===== src/rtl/cpu_pkg.sv =====
// cpu_pkg: shared address width and sequencer state encoding
package cpu_pkg;
  localparam int AW = 16;
  typedef enum logic [1:0] {BOOT, RUN, FLUSH, HALT} state_t;
endpackage


===== src/rtl/ras_stack.sv =====
// ras_stack: circular return-address stack, oldest entry overwritten when full
module ras_stack import cpu_pkg::*; #(
  parameter int DEPTH = 4
) (
  input  logic          clk,
  input  logic          clr,
  input  logic          push,
  input  logic          pop,
  input  logic [AW-1:0] din,
  output logic [AW-1:0] top,
  output logic          empty,
  output logic          full
);
  localparam int PW = DEPTH > 1 ? $clog2(DEPTH) : 1;
  logic [AW-1:0] mem [DEPTH];
  logic [PW-1:0] ptr;
  logic [PW:0]   cnt;
  assign empty = cnt == '0;
  assign full  = cnt == (PW+1)'(DEPTH);
  assign top   = mem[ptr - PW'(1)];
  always_ff @(posedge clk) begin
    if (clr) begin
      ptr <= '0;
      cnt <= '0;
    end else if (push) begin
      mem[ptr] <= din;
      ptr      <= ptr + PW'(1);
      cnt      <= full ? cnt : cnt + (PW+1)'(1);
    end else if (pop && !empty) begin
      ptr <= ptr - PW'(1);
      cnt <= cnt - (PW+1)'(1);
    end
  end
endmodule


===== src/rtl/pc_sequencer.sv =====
// pc_sequencer: next-PC controller with return stack, flush bubbles and halt
module pc_sequencer import cpu_pkg::*; #(
  parameter logic [AW-1:0] RESET_VEC    = 16'h0000,
  parameter logic [AW-1:0] PC_STEP      = 16'h0001,
  parameter int            RAS_DEPTH    = 4,
  parameter int            FLUSH_CYCLES = 2
) (
  input  logic          clk,
  input  logic          clr,
  input  logic [AW-1:0] pc_q,
  input  logic          stall,
  input  logic          br_taken,
  input  logic [AW-1:0] br_target,
  input  logic          jmp,
  input  logic [AW-1:0] jmp_target,
  input  logic          call,
  input  logic          ret,
  input  logic          halt,
  input  logic          resume,
  output logic [AW-1:0] pc_d,
  output logic          pc_load_n,
  output logic          fetch_valid,
  output logic          flush,
  output logic          halted,
  output logic          ras_ovf,
  output logic          ras_unf
);
  localparam int CW = $clog2(FLUSH_CYCLES + 1);
  state_t        state, nxt;
  logic [CW-1:0] cnt, cnt_nxt;
  logic [AW-1:0] inc, top;
  logic          push, pop, set_unf, empty, full;
  assign inc    = pc_q + PC_STEP;
  assign halted = state == HALT && !clr;
  ras_stack #(.DEPTH(RAS_DEPTH)) u_ras (
    .clk   (clk),
    .clr   (clr),
    .push  (push),
    .pop   (pop),
    .din   (inc),
    .top   (top),
    .empty (empty),
    .full  (full)
  );
  always_comb begin
    nxt         = state;
    cnt_nxt     = cnt;
    pc_d        = inc;
    pc_load_n   = 1'b0;
    fetch_valid = 1'b0;
    flush       = 1'b0;
    push        = 1'b0;
    pop         = 1'b0;
    set_unf     = 1'b0;
    if (clr) begin
      pc_d = RESET_VEC;
      nxt  = BOOT;
    end else begin
      case (state)
        BOOT: begin
          pc_d = RESET_VEC;
          nxt  = RUN;
        end
        RUN: begin
          fetch_valid = ~stall;
          if (halt) begin
            pc_load_n = 1'b1;
            nxt       = HALT;
          end else if (ret && empty) begin
            set_unf   = 1'b1;
            pc_load_n = 1'b1;
            nxt       = HALT;
          end else if (ret || call || jmp || br_taken) begin
            pc_d    = ret ? top : (call || jmp) ? jmp_target : br_target;
            pop     = ret;
            push    = call && !ret;
            flush   = 1'b1;
            nxt     = FLUSH;
            cnt_nxt = CW'(FLUSH_CYCLES);
          end else begin
            pc_load_n = stall;
          end
        end
        FLUSH: begin
          if (halt) begin
            pc_load_n = 1'b1;
            nxt       = HALT;
            cnt_nxt   = '0;
          end else begin
            cnt_nxt = cnt - CW'(1);
            nxt     = cnt <= CW'(1) ? RUN : FLUSH;
          end
        end
        default: begin
          pc_load_n = 1'b1;
          nxt       = resume && !halt ? RUN : HALT;
        end
      endcase
    end
  end
  always_ff @(posedge clk) begin
    if (clr) begin
      state   <= BOOT;
      cnt     <= '0;
      ras_ovf <= 1'b0;
      ras_unf <= 1'b0;
    end else begin
      state   <= nxt;
      cnt     <= cnt_nxt;
      ras_ovf <= ras_ovf | (push & full);
      ras_unf <= ras_unf | set_unf;
    end
  end
endmodule

===== config.mk =====
export PLATFORM = asap7
export DESIGN_NAME = pc_sequencer
export DESIGN_NICKNAME = d
export VERILOG_FILES = /design/src/rtl/cpu_pkg.sv /design/src/rtl/ras_stack.sv /design/src/rtl/pc_sequencer.sv
export SDC_FILE = /design/constraint.sdc
export NUM_CORES = 1
export LEC_CHECK = 0
export ABC_AREA = 1
export BUFFER_PORTS_ARGS = -buffer_cell BUFx2_ASAP7_75t_R
export CAP_MARGIN = 20
export CORE_UTILIZATION = 30
export CORNER = BC
export CTS_BUF_LIST = BUFx8_ASAP7_75t_R
export DETAILED_ROUTE_END_ITERATION = 16
export SYNTH_ARGS = -nofsm -noshare
export SYNTH_HDL_FRONTEND = slang
export SYNTH_HIERARCHICAL = 1
export SYNTH_MINIMUM_KEEP_SIZE = 0
export SYNTH_SLANG_ARGS = --single-unit

===== constraint.sdc =====
# times in ps, capacitances in fF
create_clock -name clk -period 325 [get_ports clk]
set_input_delay 81.25 -clock clk [delete_from_list [all_inputs] [get_ports clk]]
set_output_delay 81.25 -clock clk [all_outputs]
set_load 1 [all_outputs]

After elaboration in Yosys (flattened, before gate mapping)
Memory sizes are Yosys's and may differ from the RTL's. Cells that the tools add are included.

Register bits after elaboration: 11. Bits in writable memories: 64. Word-level logic and storage cells: 99. Memories: 1.

$add $sub $neg: 6. $lt $le $gt $ge: 1. Eq/ne operators: 9. Multiplexer cells: 53. Bitwise gates (word level): 4. Reduce and logical (&&, ||, !) cells: 19.

Memories: u_ras.mem (depth 4, bits a word 16, rd ports 1, clocked after Yosys merged registers in 0, write ports 1, RTL line ras_stack.sv:15) `logic [AW-1:0] mem [DEPTH];`.

Operators with widths (number): two-way mux 16 bit (6); case mux 16 bit (2 select lines) (1); two-way mux 1 bit (29); two-way mux 2 bit (11); adder 16 x 1 -> 16 bit, second input constant (1); two-way mux 3 bit (3); inequality test 2 bit, second input constant (4); case mux 2 bit (3 select lines) (1); logical AND 1 bit (5); equality test 2 bit, second input constant (2); logical NOT 1 bit (4); logical OR 1 bit (4); inequality test 4 bit, second input constant (1); case mux 2 bit (2 select lines) (1); AND reduction 4 bit (1); nonzero test 2 bit (2); subtractor 2 x 1 -> 2 bit, second input constant (2); adder 3 x 1 -> 3 bit, second input constant (1); equality test 3 bit, second input constant (1); logical NOT 3 bit (1); case mux 1 bit (3 select lines) (1); subtractor 3 x 1 -> 3 bit, second input constant (1); adder 2 x 1 -> 2 bit, second input constant (1); equality test 2 x 1 -> 1 bit, second input constant (1); 6 further kinds (7).

Depth between registers and ports, before layout
Gate-level depths: netlist of the first run.

Depth in word-level cells: 11. Gate-level depth with buffers: 15. Depth with buffers taken out: 11.

By module
The synthesis of the first run kept the hierarchy.

Modules (own cells, without submodules): ras_stack (times used 1, cells an instance 404, area an instance 48.916 um2, sequential area each 20.120 um2); pc_sequencer (times used 1, cells an instance 258, area an instance 26.608 um2, sequential area each 1.750 um2).

Least setup slack after synthesis of the first run
OpenSTA, ideal clock, no wires.

Kind: in2reg. Start point: in ret. End point: mem u_ras.mem[0][12]. Library setup time: 15.1 ps. Arrival time: 286.5 ps. Path slack: 23.4 ps. Stages: 13. Cell sequence: BUFx6f -> AOI21x1 -> NAND2x2 -> NOR2x2 -> BUFx6f -> AND3x1 -> BUFx6f -> INVx6 -> NOR2x2 -> NAND2x2 -> BUFx3 -> NAND2x1 -> OA21x2.

Word-level cells in the longest chain between the ends: 11. Elaborated cells between the ends (all ways): 14. Those cells by class: mux (8); reduce/logical (6).

Ends and longest elaborated chain: start: declaration (RTL line pc_sequencer.sv:17) `input logic ret,`; logical OR 1 bit (3 in a row) (RTL line pc_sequencer.sv:73) `end else if (ret || call || jmp || br_taken) begin`; two-way mux 1 bit (RTL line pc_sequencer.sv:73); two-way mux 1 bit * (RTL line pc_sequencer.sv:69) `end else if (ret && empty) begin`; two-way mux 1 bit * (RTL line pc_sequencer.sv:66) `if (halt) begin`; two-way mux 1 bit * (RTL line pc_sequencer.sv:59) `case (state)`; two-way mux 1 bit * (RTL line pc_sequencer.sv:55) `if (clr) begin`; named net push (RTL line pc_sequencer.sv:32) `logic push, pop, set_unf, empty, full;`; two-way mux 1 bit * (RTL line ras_stack.sv:25) `end else if (push) begin`; two-way mux 1 bit * (RTL line ras_stack.sv:22) `if (clr) begin`; two-way mux 1 bit (not written as such) * (RTL line ras_stack.sv:26) `mem[ptr] <= din;`; end: declaration (RTL line ras_stack.sv:15).

Mark *: on every way through the listed nets, which the timed path passes. The rest lies on a longest branch.

Worst setup path after layout of the first run
Start point: reg u_ras.cnt[2]. End point: out pc_d[4].

Word-level cells in the longest chain between the ends: 6.

Ends and longest elaborated chain: start: declaration (RTL line ras_stack.sv:17) `logic [PW:0] cnt;`; start signal: assignment (RTL line ras_stack.sv:28) `cnt <= full ? cnt : cnt + (PW+1)'(1);`; start signal: assignment (RTL line ras_stack.sv:31) `cnt <= cnt - (PW+1)'(1);`; logical NOT 3 bit (RTL line ras_stack.sv:18) `assign empty = cnt == '0;`; named net empty (RTL line pc_sequencer.sv:32); logical AND 1 bit (RTL line pc_sequencer.sv:69); two-way mux 16 bit (RTL line pc_sequencer.sv:69); two-way mux 16 bit (RTL line pc_sequencer.sv:66); case mux 16 bit (2 select lines) (RTL line pc_sequencer.sv:59); two-way mux 16 bit (RTL line pc_sequencer.sv:55); end: declaration (RTL line pc_sequencer.sv:20) `output logic [AW-1:0] pc_d,`.

The timed path passes the listed nets, and every way through them passes these cells.

==> results of run 1 <==
-- layout make-up --
cell class                 instances  area share [%]
inverter                         108            5.53
tap                              116            3.86
clock inverter                     7            1.33
multi-input combinational        447            52.1
clock buffer                       9            1.79
timing repair buffer             111            10.4
sequential                        75            25.0
-- kinds of logic after synthesis --
group,Yosys count
AOI/OAI and AO/OA,191
xor gates and xnor gates,11
buffers and inverters,140
DFF,75
and+or+nand+nor,245
-- power by group through the flow --
stage,combinational [W],clock (W),sequential (W)
2_1_floorplan,0.000120,0,0.000389
3_5_place_dp,0.000166,0,0.000389
3_3_place_gp,0.000166,0,0.000389
6_report,0.000169,0.000301,0.000378
5_1_grt,0.000177,0.000316,0.000378
4_1_cts,0.000167,0.000306,0.000378
-- critical path, cell delays in order, from the launching register on --
cell and delay [ps]:
DFFHQNx1 41, NAND3x1 19, INVx1 12, AOI21x1 19
OA21x2 24, NAND2x2 11, BUFx6f 19, NAND2x1 13
AOI21x1 10, BUFx2 18
-- worst paths after layout --
path,startpoint,end,slack (ps)
setup / recovery,u_ras/cnt[2],pc_d[4],8
hold / removal,ras_ovf,ras_ovf,36
setup reg to reg,u_ras/cnt[2],u_ras/mem[0][12],68
hold reg to reg,ras_ovf,ras_ovf,36
-- sequential cells by signal, indices dropped and copies added (netlist names) --
| register | count |
|---|---|
| u_ras/mem | 64 |
| u_ras/cnt | 3 |
| cnt | 2 |
| state | 2 |
| u_ras/ptr | 2 |
| ras_ovf | 1 |
| ras_unf | 1 |
-- Yosys cell counts (all sizes together) --
| library cell | instances | area, µm² |
|---|---|---|
| OA21 | 32 | 3.27 |
| XNOR2 | 2 | 0.321 |
| AOI21 | 30 | 3.50 |
| NOR3 | 10 | 1.60 |
| DFFHQN | 75 | 21.9 |
| AND2 | 16 | 1.46 |
| NAND2 | 70 | 6.59 |
| AND3 | 19 | 1.66 |
| OA211 | 1 | 0.117 |
| XOR2 | 9 | 1.44 |
| AOI211 | 1 | 0.175 |
| AO21 | 86 | 8.03 |
| AND4 | 2 | 0.204 |
| AO22 | 12 | 1.57 |
| BUF | 32 | 3.27 |
| AOI22 | 1 | 0.146 |
| AOI221 | 2 | 0.408 |
| NAND3 | 4 | 0.642 |
| OAI21 | 25 | 2.92 |
| AO31 | 1 | 0.233 |
| OR4 | 5 | 0.510 |
| INV | 108 | 4.83 |
| OR2 | 7 | 0.612 |
| NOR2 | 112 | 10.1 |
-- layer usage --
layer / up-vias / share of wire, % / GRT usage [%]
M1: 2287 / - / -
M6: 0 / 0 / 0
M5: 2 / 3.8 / 2.14
M3: 242 / 45 / 11.9
M2: 2955 / 44 / 15.3
M4: 60 / 6.9 / 1.86
M7: - / 0 / 0
-- timing repair --
item                       in CTS  in global routing
hold buffers                    0                  0
pin swaps                       2                  3
setup endpoints to repair      16                 14
gates resized for setup         5                  3
setup buffers                   4                  5
-- per-stage QoR --
stage	TNS [ps]	area (µm²)
6_report	0	87.7
4_1_cts	0	87.2
3_3_place_gp	0	83.8
2_1_floorplan	0	75.5
3_5_place_dp	0	83.8
5_1_grt	-0.467	87.7
==> run_results.csv, run 1 <==
group,metric,value,unit
place,place_ws,9.37,ps
pwr,p_switching,0.000262,W
sta,setup-violations-final,0,
detailed_routing,ant_nets,0,
critical_path,cp-start-kind,"flop",
final_layout,fin_nets,809,
floorplanning,chipWidth,17.9,µm
sta,whs,36.5,ps
detailed_routing,first_pass_iters,4,
pwr,power.leakage,58.4,nW
place,gp_congestion,0.555,
pwr,powerDensity,9660,nW/µm²
critical_path,worst-setup-path-type,"reg -> out",
clocking,worstSkewPairLatency,43,ps
final_layout,layout.cells.non_filler,873,
yosys,synth_comb_area_leader,"simple AND/OR/NAND/NOR gates",
final_layout,regArea,21.9,µm²
clocking,clockRootBuffer,"BUFx8",
yosys,synth-simple-area-share,31.0,%
detailed_routing,vias,5546,
final_layout,nFillCells,1256,
pwr,irDropWorstVdd,5160,µV
global_route,grt_pass1_vias,5138,
outcome,status,"completed",
global_route,grt_max_degree,26,
clocking,htreeDepth,3,
clocking,cts.sinks,75,
yosys,synthesis.instances,662,
pwr,p_comb_share,19.9,%
place,dp_hpwl,1260,µm
detailed_routing,wl_per_cell,1.87,µm
pwr,p_total,0.000848,W
detailed_routing,drt_iter0_markers,98,
global_route,grt_overflow,0,
hold_path,holdPathStages,1,
final_layout,layout-drive-gt1-share,33.4,%
pwr,swShare,30.9,%
hold_path,min_path_type,"reg -> reg",
clocking,cts_buffer_depth,2,
final_layout,final_common_cell,"NOR2x1",
critical_path,end_kind,"output pin",
floorplanning,row_count,58,
detailed_routing,m3_length,739,µm
detailed_routing,routed_wl,1630,µm
sta,worst_slack,7.82,ps
final_layout,fin_util,35.4,%
floorplanning,die_h,17.9,µm
final_layout,multi_input_area,45.7,µm²
yosys,syn-cell-area,75.5,µm²
place,numPortBuffers,78,
place,dp_cells,848,
clocking,clk_pin_slew,14,ps
final_layout,layout_common_cells,"NOR2x1 (105), INVx1 (103), BUFx2 (78)",
critical_path,path_max_fanout,9,
detailed_routing,wl_m4,113,µm
detailed_routing,routed_via_density,6.35,
yosys,syn-num-nets,719,
yosys,synth_compound_area_share,27.0,%
run,drv_cap,0,
critical_path,critPathArrivalTime,236,ps
sta,slew_viol_final,0,
sta,rsz0062_at_grt,"true",
floorplanning,start_util,30.5,%
clocking,cts_tree,"done",
floorplanning,fp.coreArea,248,µm²
clocking,cts_made_buffers,9,
sta,min_period_over_period,97.6,%
critical_path,r2r_cells,12,
sta,hold_viol,0,
yosys,synth-xor-area-share,2.34,%
yosys,yosysSeqAreaShare,29.0,%
sta,skew,2.86,ps
sta,relSlewSlack,78.3,%
pwr,seqPwrFrac,44.5,%
detailed_routing,drcViolationCount,0,
floorplanning,ioPinCount,79,
floorplanning,dieArea,319,µm²
detailed_routing,drt-m2-wl,718,µm
sta,tightest_slew,69.4,ps
pwr,p_int,0.000586,W
final_layout,syn_to_final_growth,16.2,%
global_route,grtUsageTotal,6.35,%
global_route,grt_pass1_wl,2560,µm
pwr,p_clk_share,35.5,%
sta,period_needed,317,ps
yosys,yosys_register_bits,75,
yosys,synthDistinctLibCells,32,
final_layout,num_antenna_cells,0,
yosys,ys_warn_count,33,
yosys,synth.avg_cell_area,0.114,µm²
sta,clock.fmax,3150,MHz
critical_path,cp_data_required_time,244,ps
yosys,synth_fa_ha_area_share,0,%
Note: power is estimated with default switching activity, not from simulation.
==> inputs of run 2 (changes only) <==
--- a/config.mk
+++ b/config.mk
@@ -12,6 +12,8 @@
 export CORNER = BC
 export CTS_BUF_LIST = BUFx8_ASAP7_75t_R
 export DETAILED_ROUTE_END_ITERATION = 16
+export MAX_ROUTING_LAYER = M5
+export SKIP_CTS_REPAIR_TIMING = 1
 export SYNTH_ARGS = -nofsm -noshare
 export SYNTH_HDL_FRONTEND = slang
 export SYNTH_HIERARCHICAL = 1
==> run 2 against run 1 <==
Net effect: non-clock buffer count did not move; cell area up 0.35%; combinational power hardly changed; clock power is 5% lower; count of clock-buffer cells in the layout unchanged; routed wire length decreased by 0.67%; largest cell class unchanged; largest power group unchanged.
==> run_results.csv, run 2 (synthesis results as in run 1) <==
group,metric,value,unit
critical_path,crit_top_cell,"AOI21x1",
detailed_routing,wl_per_cell,1.86,µm
floorplanning,start_util,30.5,%
final_layout,syn_to_final_growth,16.6,%
hold_path,min_path_type,"reg -> reg",
final_layout,nFillCells,1246,
critical_path,cp_data_required_time,244,ps
outcome,status,"completed",
hold_path,min_to,"ras_ovf",
critical_path,end_kind,"output pin",
final_layout,largest_reg_flops,64,
critical_path,r2r_cells,13,
detailed_routing,vias,5492,
final_layout,layout_common_cells,"INVx1 (105), NOR2x1 (105), DFFHQNx1 (73)",
sta,period_needed,322,ps
place,gp_congestion,0.597,
critical_path,r2r_slack,56,ps
floorplanning,die_h,17.9,µm
pwr,p_total,0.000836,W
detailed_routing,routed_wl,1620,µm
pwr,p_clk_share,34.4,%
final_layout,regArea,21.9,µm²
final_layout,fin_util,35.5,%
sta,tightest_slew,69.8,ps
detailed_routing,ant_nets,0,
global_route,grt_overflow,0,
critical_path,worstReg2RegEnd,"u_ras/mem[0][15]",
floorplanning,dieArea,319,µm²
clocking,cts_tree,"done",
critical_path,critPathArrivalTime,241,ps
clocking,worstSkewPairLatency,42,ps
critical_path,critPathMaxStageDelay,41,ps
hold_path,holdPathStages,1,
final_layout,largest-register,"u_ras/mem",
pwr,p_int,0.000583,W
detailed_routing,drcViolationCount,0,
clocking,clk_pin_slew,13,ps
final_layout,design_area,88.0,µm²
place,placed_area,83.7,µm²
detailed_routing,routed_via_density,6.28,
pwr,power.leakage,58.9,nW
pwr,swShare,30.3,%
sta,hold_viol,0,
critical_path,worst-setup-path-type,"reg -> out",
sta,min_period_over_period,99.1,%
final_layout,fin_nets,810,
pwr,p_switching,0.000253,W
global_route,grt_pass1_vias,5190,
clocking,cts_buffer_depth,2,
pwr,irDropWorstVdd,4210,µV
critical_path,slowest_stage,"DFFHQNx1",
clocking,cts_made_buffers,9,
clocking,htreeDepth,3,
floorplanning,chipWidth,17.9,µm
pwr,p_comb_share,20.4,%
pwr,seqPwrFrac,45.2,%
final_layout,num_antenna_cells,0,
place,dp_hpwl,1250,µm
critical_path,path_max_fanout,7,
final_layout,multi_input_area,46.0,µm²
final_layout,largest_registers,"u_ras/mem (64), u_ras/cnt (3)",
global_route,grtUsageTotal,8.28,%
sta,skew,2.39,ps
pwr,powerDensity,9490,nW/µm²
place,numPortBuffers,78,
clocking,cts.sinks,75,
detailed_routing,drt_iter0_markers,123,
floorplanning,ioPinCount,79,
floorplanning,row_count,58,
detailed_routing,first_pass_iters,3,
clocking,clockRootBuffer,"BUFx8",
floorplanning,fp.coreArea,248,µm²
critical_path,reg2reg_from,"u_ras/cnt[1]",
global_route,grt_max_degree,26,
sta,slew_viol_final,0,
sta,relSlewSlack,78.2,%
sta,clock.fmax,3110,MHz
sta,setup-violations-final,0,
critical_path,cp-start-kind,"flop",
sta,rsz0062_at_grt,"true",
critical_path,path_cells,"NAND3x1 -> INVx1 -> AOI21x1 -> BUFx6f -> NAND2x2 -> NOR2x2 -> BUFx3 -> OA21x2 -> NAND2x1 -> AOI21x1 -> BUFx2",
hold_path,hold_start,"ras_ovf",
run,drv_cap,0,
final_layout,layout-drive-gt1-share,33.5,%
global_route,grt_pass1_wl,2570,µm
[run 2: cell type report]
cell class	count	area share (%)
multi-input cells	448	52.2
clock inverters	7	1.18
well taps	116	3.84
flip-flops and latches	75	24.9
repair buffers	111	10.6
inverters	108	5.50
clock buffers	9	1.79
[run 2: worst max-delay path: cells and delay by family (launching register included)]
kind,cells,cell delay [ps]
buffers and inverters,4,65
AND/OR/NAND/NOR,4,48
AO/OA/AOI/OAI,3,42
flip-flops,1,41
[run 2: power by group through the flow]
| stage | clock network (W) | logic, W | registers (W) |
|---|---|---|---|
| global placement | 0 | 0.000165 | 0.000389 |
| detailed placement | 0 | 0.000165 | 0.000389 |
| floorplan | 0 | 0.000120 | 0.000389 |
| global route | 0.000303 | 0.000179 | 0.000378 |
| finish | 0.000287 | 0.000171 | 0.000378 |
| CTS | 0.000291 | 0.000165 | 0.000378 |
[run 2: metrics by stage]
| stage | setup slack, ps | cells | hold WS, ps | setup TNS [ps] |
|---|---|---|---|---|
| finish | 3.01 | 874 | 36.8 | 0 |
| global route | -5.41 | 874 | 38.4 | -62.7 |
| CTS | -39.0 | 863 | 37.2 | -421 |
| detailed placement | 8.29 | 847 | 36.9 | 0 |
| global placement | 8.74 | 847 | 36.2 | 0 |
| floorplan | 23.4 | 662 | 35.4 | 0 |
[run 2: worst max path at each step]
| stage | from | end | slack (ps) |
|---|---|---|---|
| final | u_ras/cnt[1] | pc_d[9] | 3 |
| after global routing | u_ras/cnt[1] | pc_d[3] | -5 |
| after CTS | u_ras/ptr[0] | pc_d[0] | -39 |
| after detailed placement | ret | u_ras/mem[0][3] | 8 |
| after global placement | u_ras/ptr[0] | pc_d[0] | 9 |
| after floorplan | ret | u_ras/mem[0][12] | 23 |
[run 2: routing by layer]
metal / share of wire [%] / track usage (%) / routed length, µm
M2: 45 / 15.5 / 723
M3: 46 / 11.8 / 740
M4: 6.3 / 1.78 / 103
M5: 3.5 / 2.14 / 56
M6: 0 / - / 0
M7: 0 / - / 0
==> inputs of run 3 (changes only) <==
==> constraint.sdc (replaced) <==
# times in ps, capacitances in fF
create_clock -name clk -period 260 [get_ports clk]
set_input_delay 65 -clock clk [delete_from_list [all_inputs] [get_ports clk]]
set_output_delay 65 -clock clk [all_outputs]
set_load 1 [all_outputs]
==> run 3 against run 2 <==
Net effect: the flow now finishes with violations (setup timing); die area unchanged; cell area up 5.1%; sequential share of layout area down 1.2 points; clock skew up 0.15 ps; highest routed layer unchanged; largest power group unchanged.
==> run_results.csv, run 3 (synthesis results as in run 1) <==
group,metric,value,unit
place,gp_congestion,0.591,
detailed_routing,wl_m4,85,µm
detailed_routing,ant_nets,0,
clocking,clockRootBuffer,"BUFx8",
outcome,status,"finished with violations",
clocking,htreeDepth,3,
final_layout,fin_nets,847,
final_layout,nFillCells,1257,
pwr,irDropWorstVdd,4800,µV
global_route,grtUsageTotal,8.38,%
clocking,cts_tree,"done",
critical_path,path_max_fanout,10,
critical_path,slowest_stage,"DFFHQNx2",
critical_path,path_cells,"NOR2x2 -> BUFx6f -> AO22x1 -> AO21x1 -> OA21x2 -> NAND2x1 -> AOI21x1 -> BUFx3",
outcome,violations,"setup timing",
clocking,cts_made_buffers,9,
final_layout,largest_reg_flops,64,
sta,rsz0062_at_grt,"true",
critical_path,cp_data_required_time,195,ps
sta,tightest_slew,71.0,ps
final_layout,layout-drive-gt1-share,37.6,%
critical_path,critPathMaxStageDelay,52,ps
final_layout,regArea,21.9,µm²
global_route,grt_max_degree,28,
detailed_routing,drt_iter0_markers,108,
floorplanning,dieArea,319,µm²
critical_path,worst-setup-path-type,"reg -> out",
pwr,powerDensity,11700,nW/µm²
floorplanning,chipWidth,17.9,µm
final_layout,layout_common_cells,"INVx1 (104), NOR2x1 (104), DFFHQNx1 (71)",
floorplanning,die_h,17.9,µm
global_route,grt_overflow,0,
sta,skew,2.53,ps
place,numPortBuffers,78,
detailed_routing,m3_length,770,µm
detailed_routing,vias,5601,
final_layout,fin_util,37.3,%
critical_path,critPathArrivalTime,229,ps
detailed_routing,first_pass_iters,3,
sta,min_period_over_period,113,%
detailed_routing,routed_wl,1650,µm
pwr,p_total,0.00108,W
final_layout,multi_input_area,46.0,µm²
global_route,grt_pass1_wl,2620,µm
sta,clock.fmax,3400,MHz
run,drv_cap,0,
sta,period_needed,294,ps
floorplanning,row_count,58,
detailed_routing,drcViolationCount,0,
critical_path,end_kind,"output pin",
final_layout,largest_registers,"u_ras/mem (64), u_ras/cnt (3)",
final_layout,num_antenna_cells,0,
sta,worst_slack,-34.3,ps
final_layout,syn_to_final_growth,22.5,%
detailed_routing,routed_via_density,6.15,
clocking,cts.sinks,75,
clocking,cts_buffer_depth,2,
clocking,clk_pin_slew,14,ps
place,dp_hpwl,1330,µm
critical_path,cp-start-kind,"flop",
sta,relSlewSlack,77.8,%
floorplanning,start_util,30.5,%
floorplanning,fp.coreArea,248,µm²
final_layout,largest-register,"u_ras/mem",
floorplanning,ioPinCount,79,
detailed_routing,drt-m2-wl,742,µm
clocking,worstSkewPairLatency,42,ps
global_route,grt_pass1_vias,5219,
hold_path,min_path_type,"reg -> reg",
pwr,power.leakage,65.4,nW
sta,slew_viol_final,0,
sta,setup-violations-final,18,
detailed_routing,wl_per_cell,1.81,µm
sta,tns,-518,ps
sta,hold_viol,0,
-- run 3: worst max-delay path, delay by kind of cell, from the launching register on --
kind	cells	cell delay [ps]
buffers and inverters	2	37
DFF	1	52
AOI/OAI and AO/OA	4	62
and+or+nand+nor	2	32
-- run 3: layer usage --
| layer | vias to the layer above | global-route usage [%] | part of all wire [%] |
|---|---|---|---|
| M7 | - | - | 0 |
| M5 | 0 | 1.91 | 3.2 |
| M4 | 63 | 1.72 | 5.1 |
| M3 | 200 | 12.2 | 47 |
| M1 | 2363 | - | - |
| M6 | 0 | - | 0 |
| M2 | 2975 | 15.7 | 45 |
-- run 3: where the power goes --
group          internal, W  leakage (nW)  total (W)  switching [W]
clock             0.000179          1.95   0.000374       0.000195
combinational     0.000110          51.2   0.000234       0.000124
sequential        0.000461          12.2   0.000472      0.0000109
-- run 3: final timing paths --
check | start | slack (ps) | to | cells past startpoint
min | ras_ovf | 36 | ras_ovf | 1
max reg2reg | u_ras/cnt[0] | 13 | u_ras/cnt[1] | 11
max | u_ras/ptr[0] | -34 | pc_d[3] | 8
min reg2reg | ras_ovf | 36 | ras_ovf | 1
-- run 3: cell type report --
class	instances	share of cell area, %
flip-flops and latches	75	23.7
clock inverters	7	1.25
multi-input cells	447	49.7
inverters	108	5.25
well taps	116	3.66
clock buffers	9	1.70
repair buffers	149	14.7
-- run 3: stage by stage --
stage | std cells | worst slack [ps] | area [µm²] | hold WS (ps)
after floorplan | 662 | -18.9 | 75.8 | 35.4
after global placement | 885 | -2.34 | 87.9 | 36.4
after detailed placement | 885 | -3.90 | 87.9 | 36.7
after CTS | 901 | -45.6 | 90.6 | 36.9
after global routing | 911 | -42.0 | 92.5 | 37.7
final | 911 | -34.3 | 92.5 | 36.3
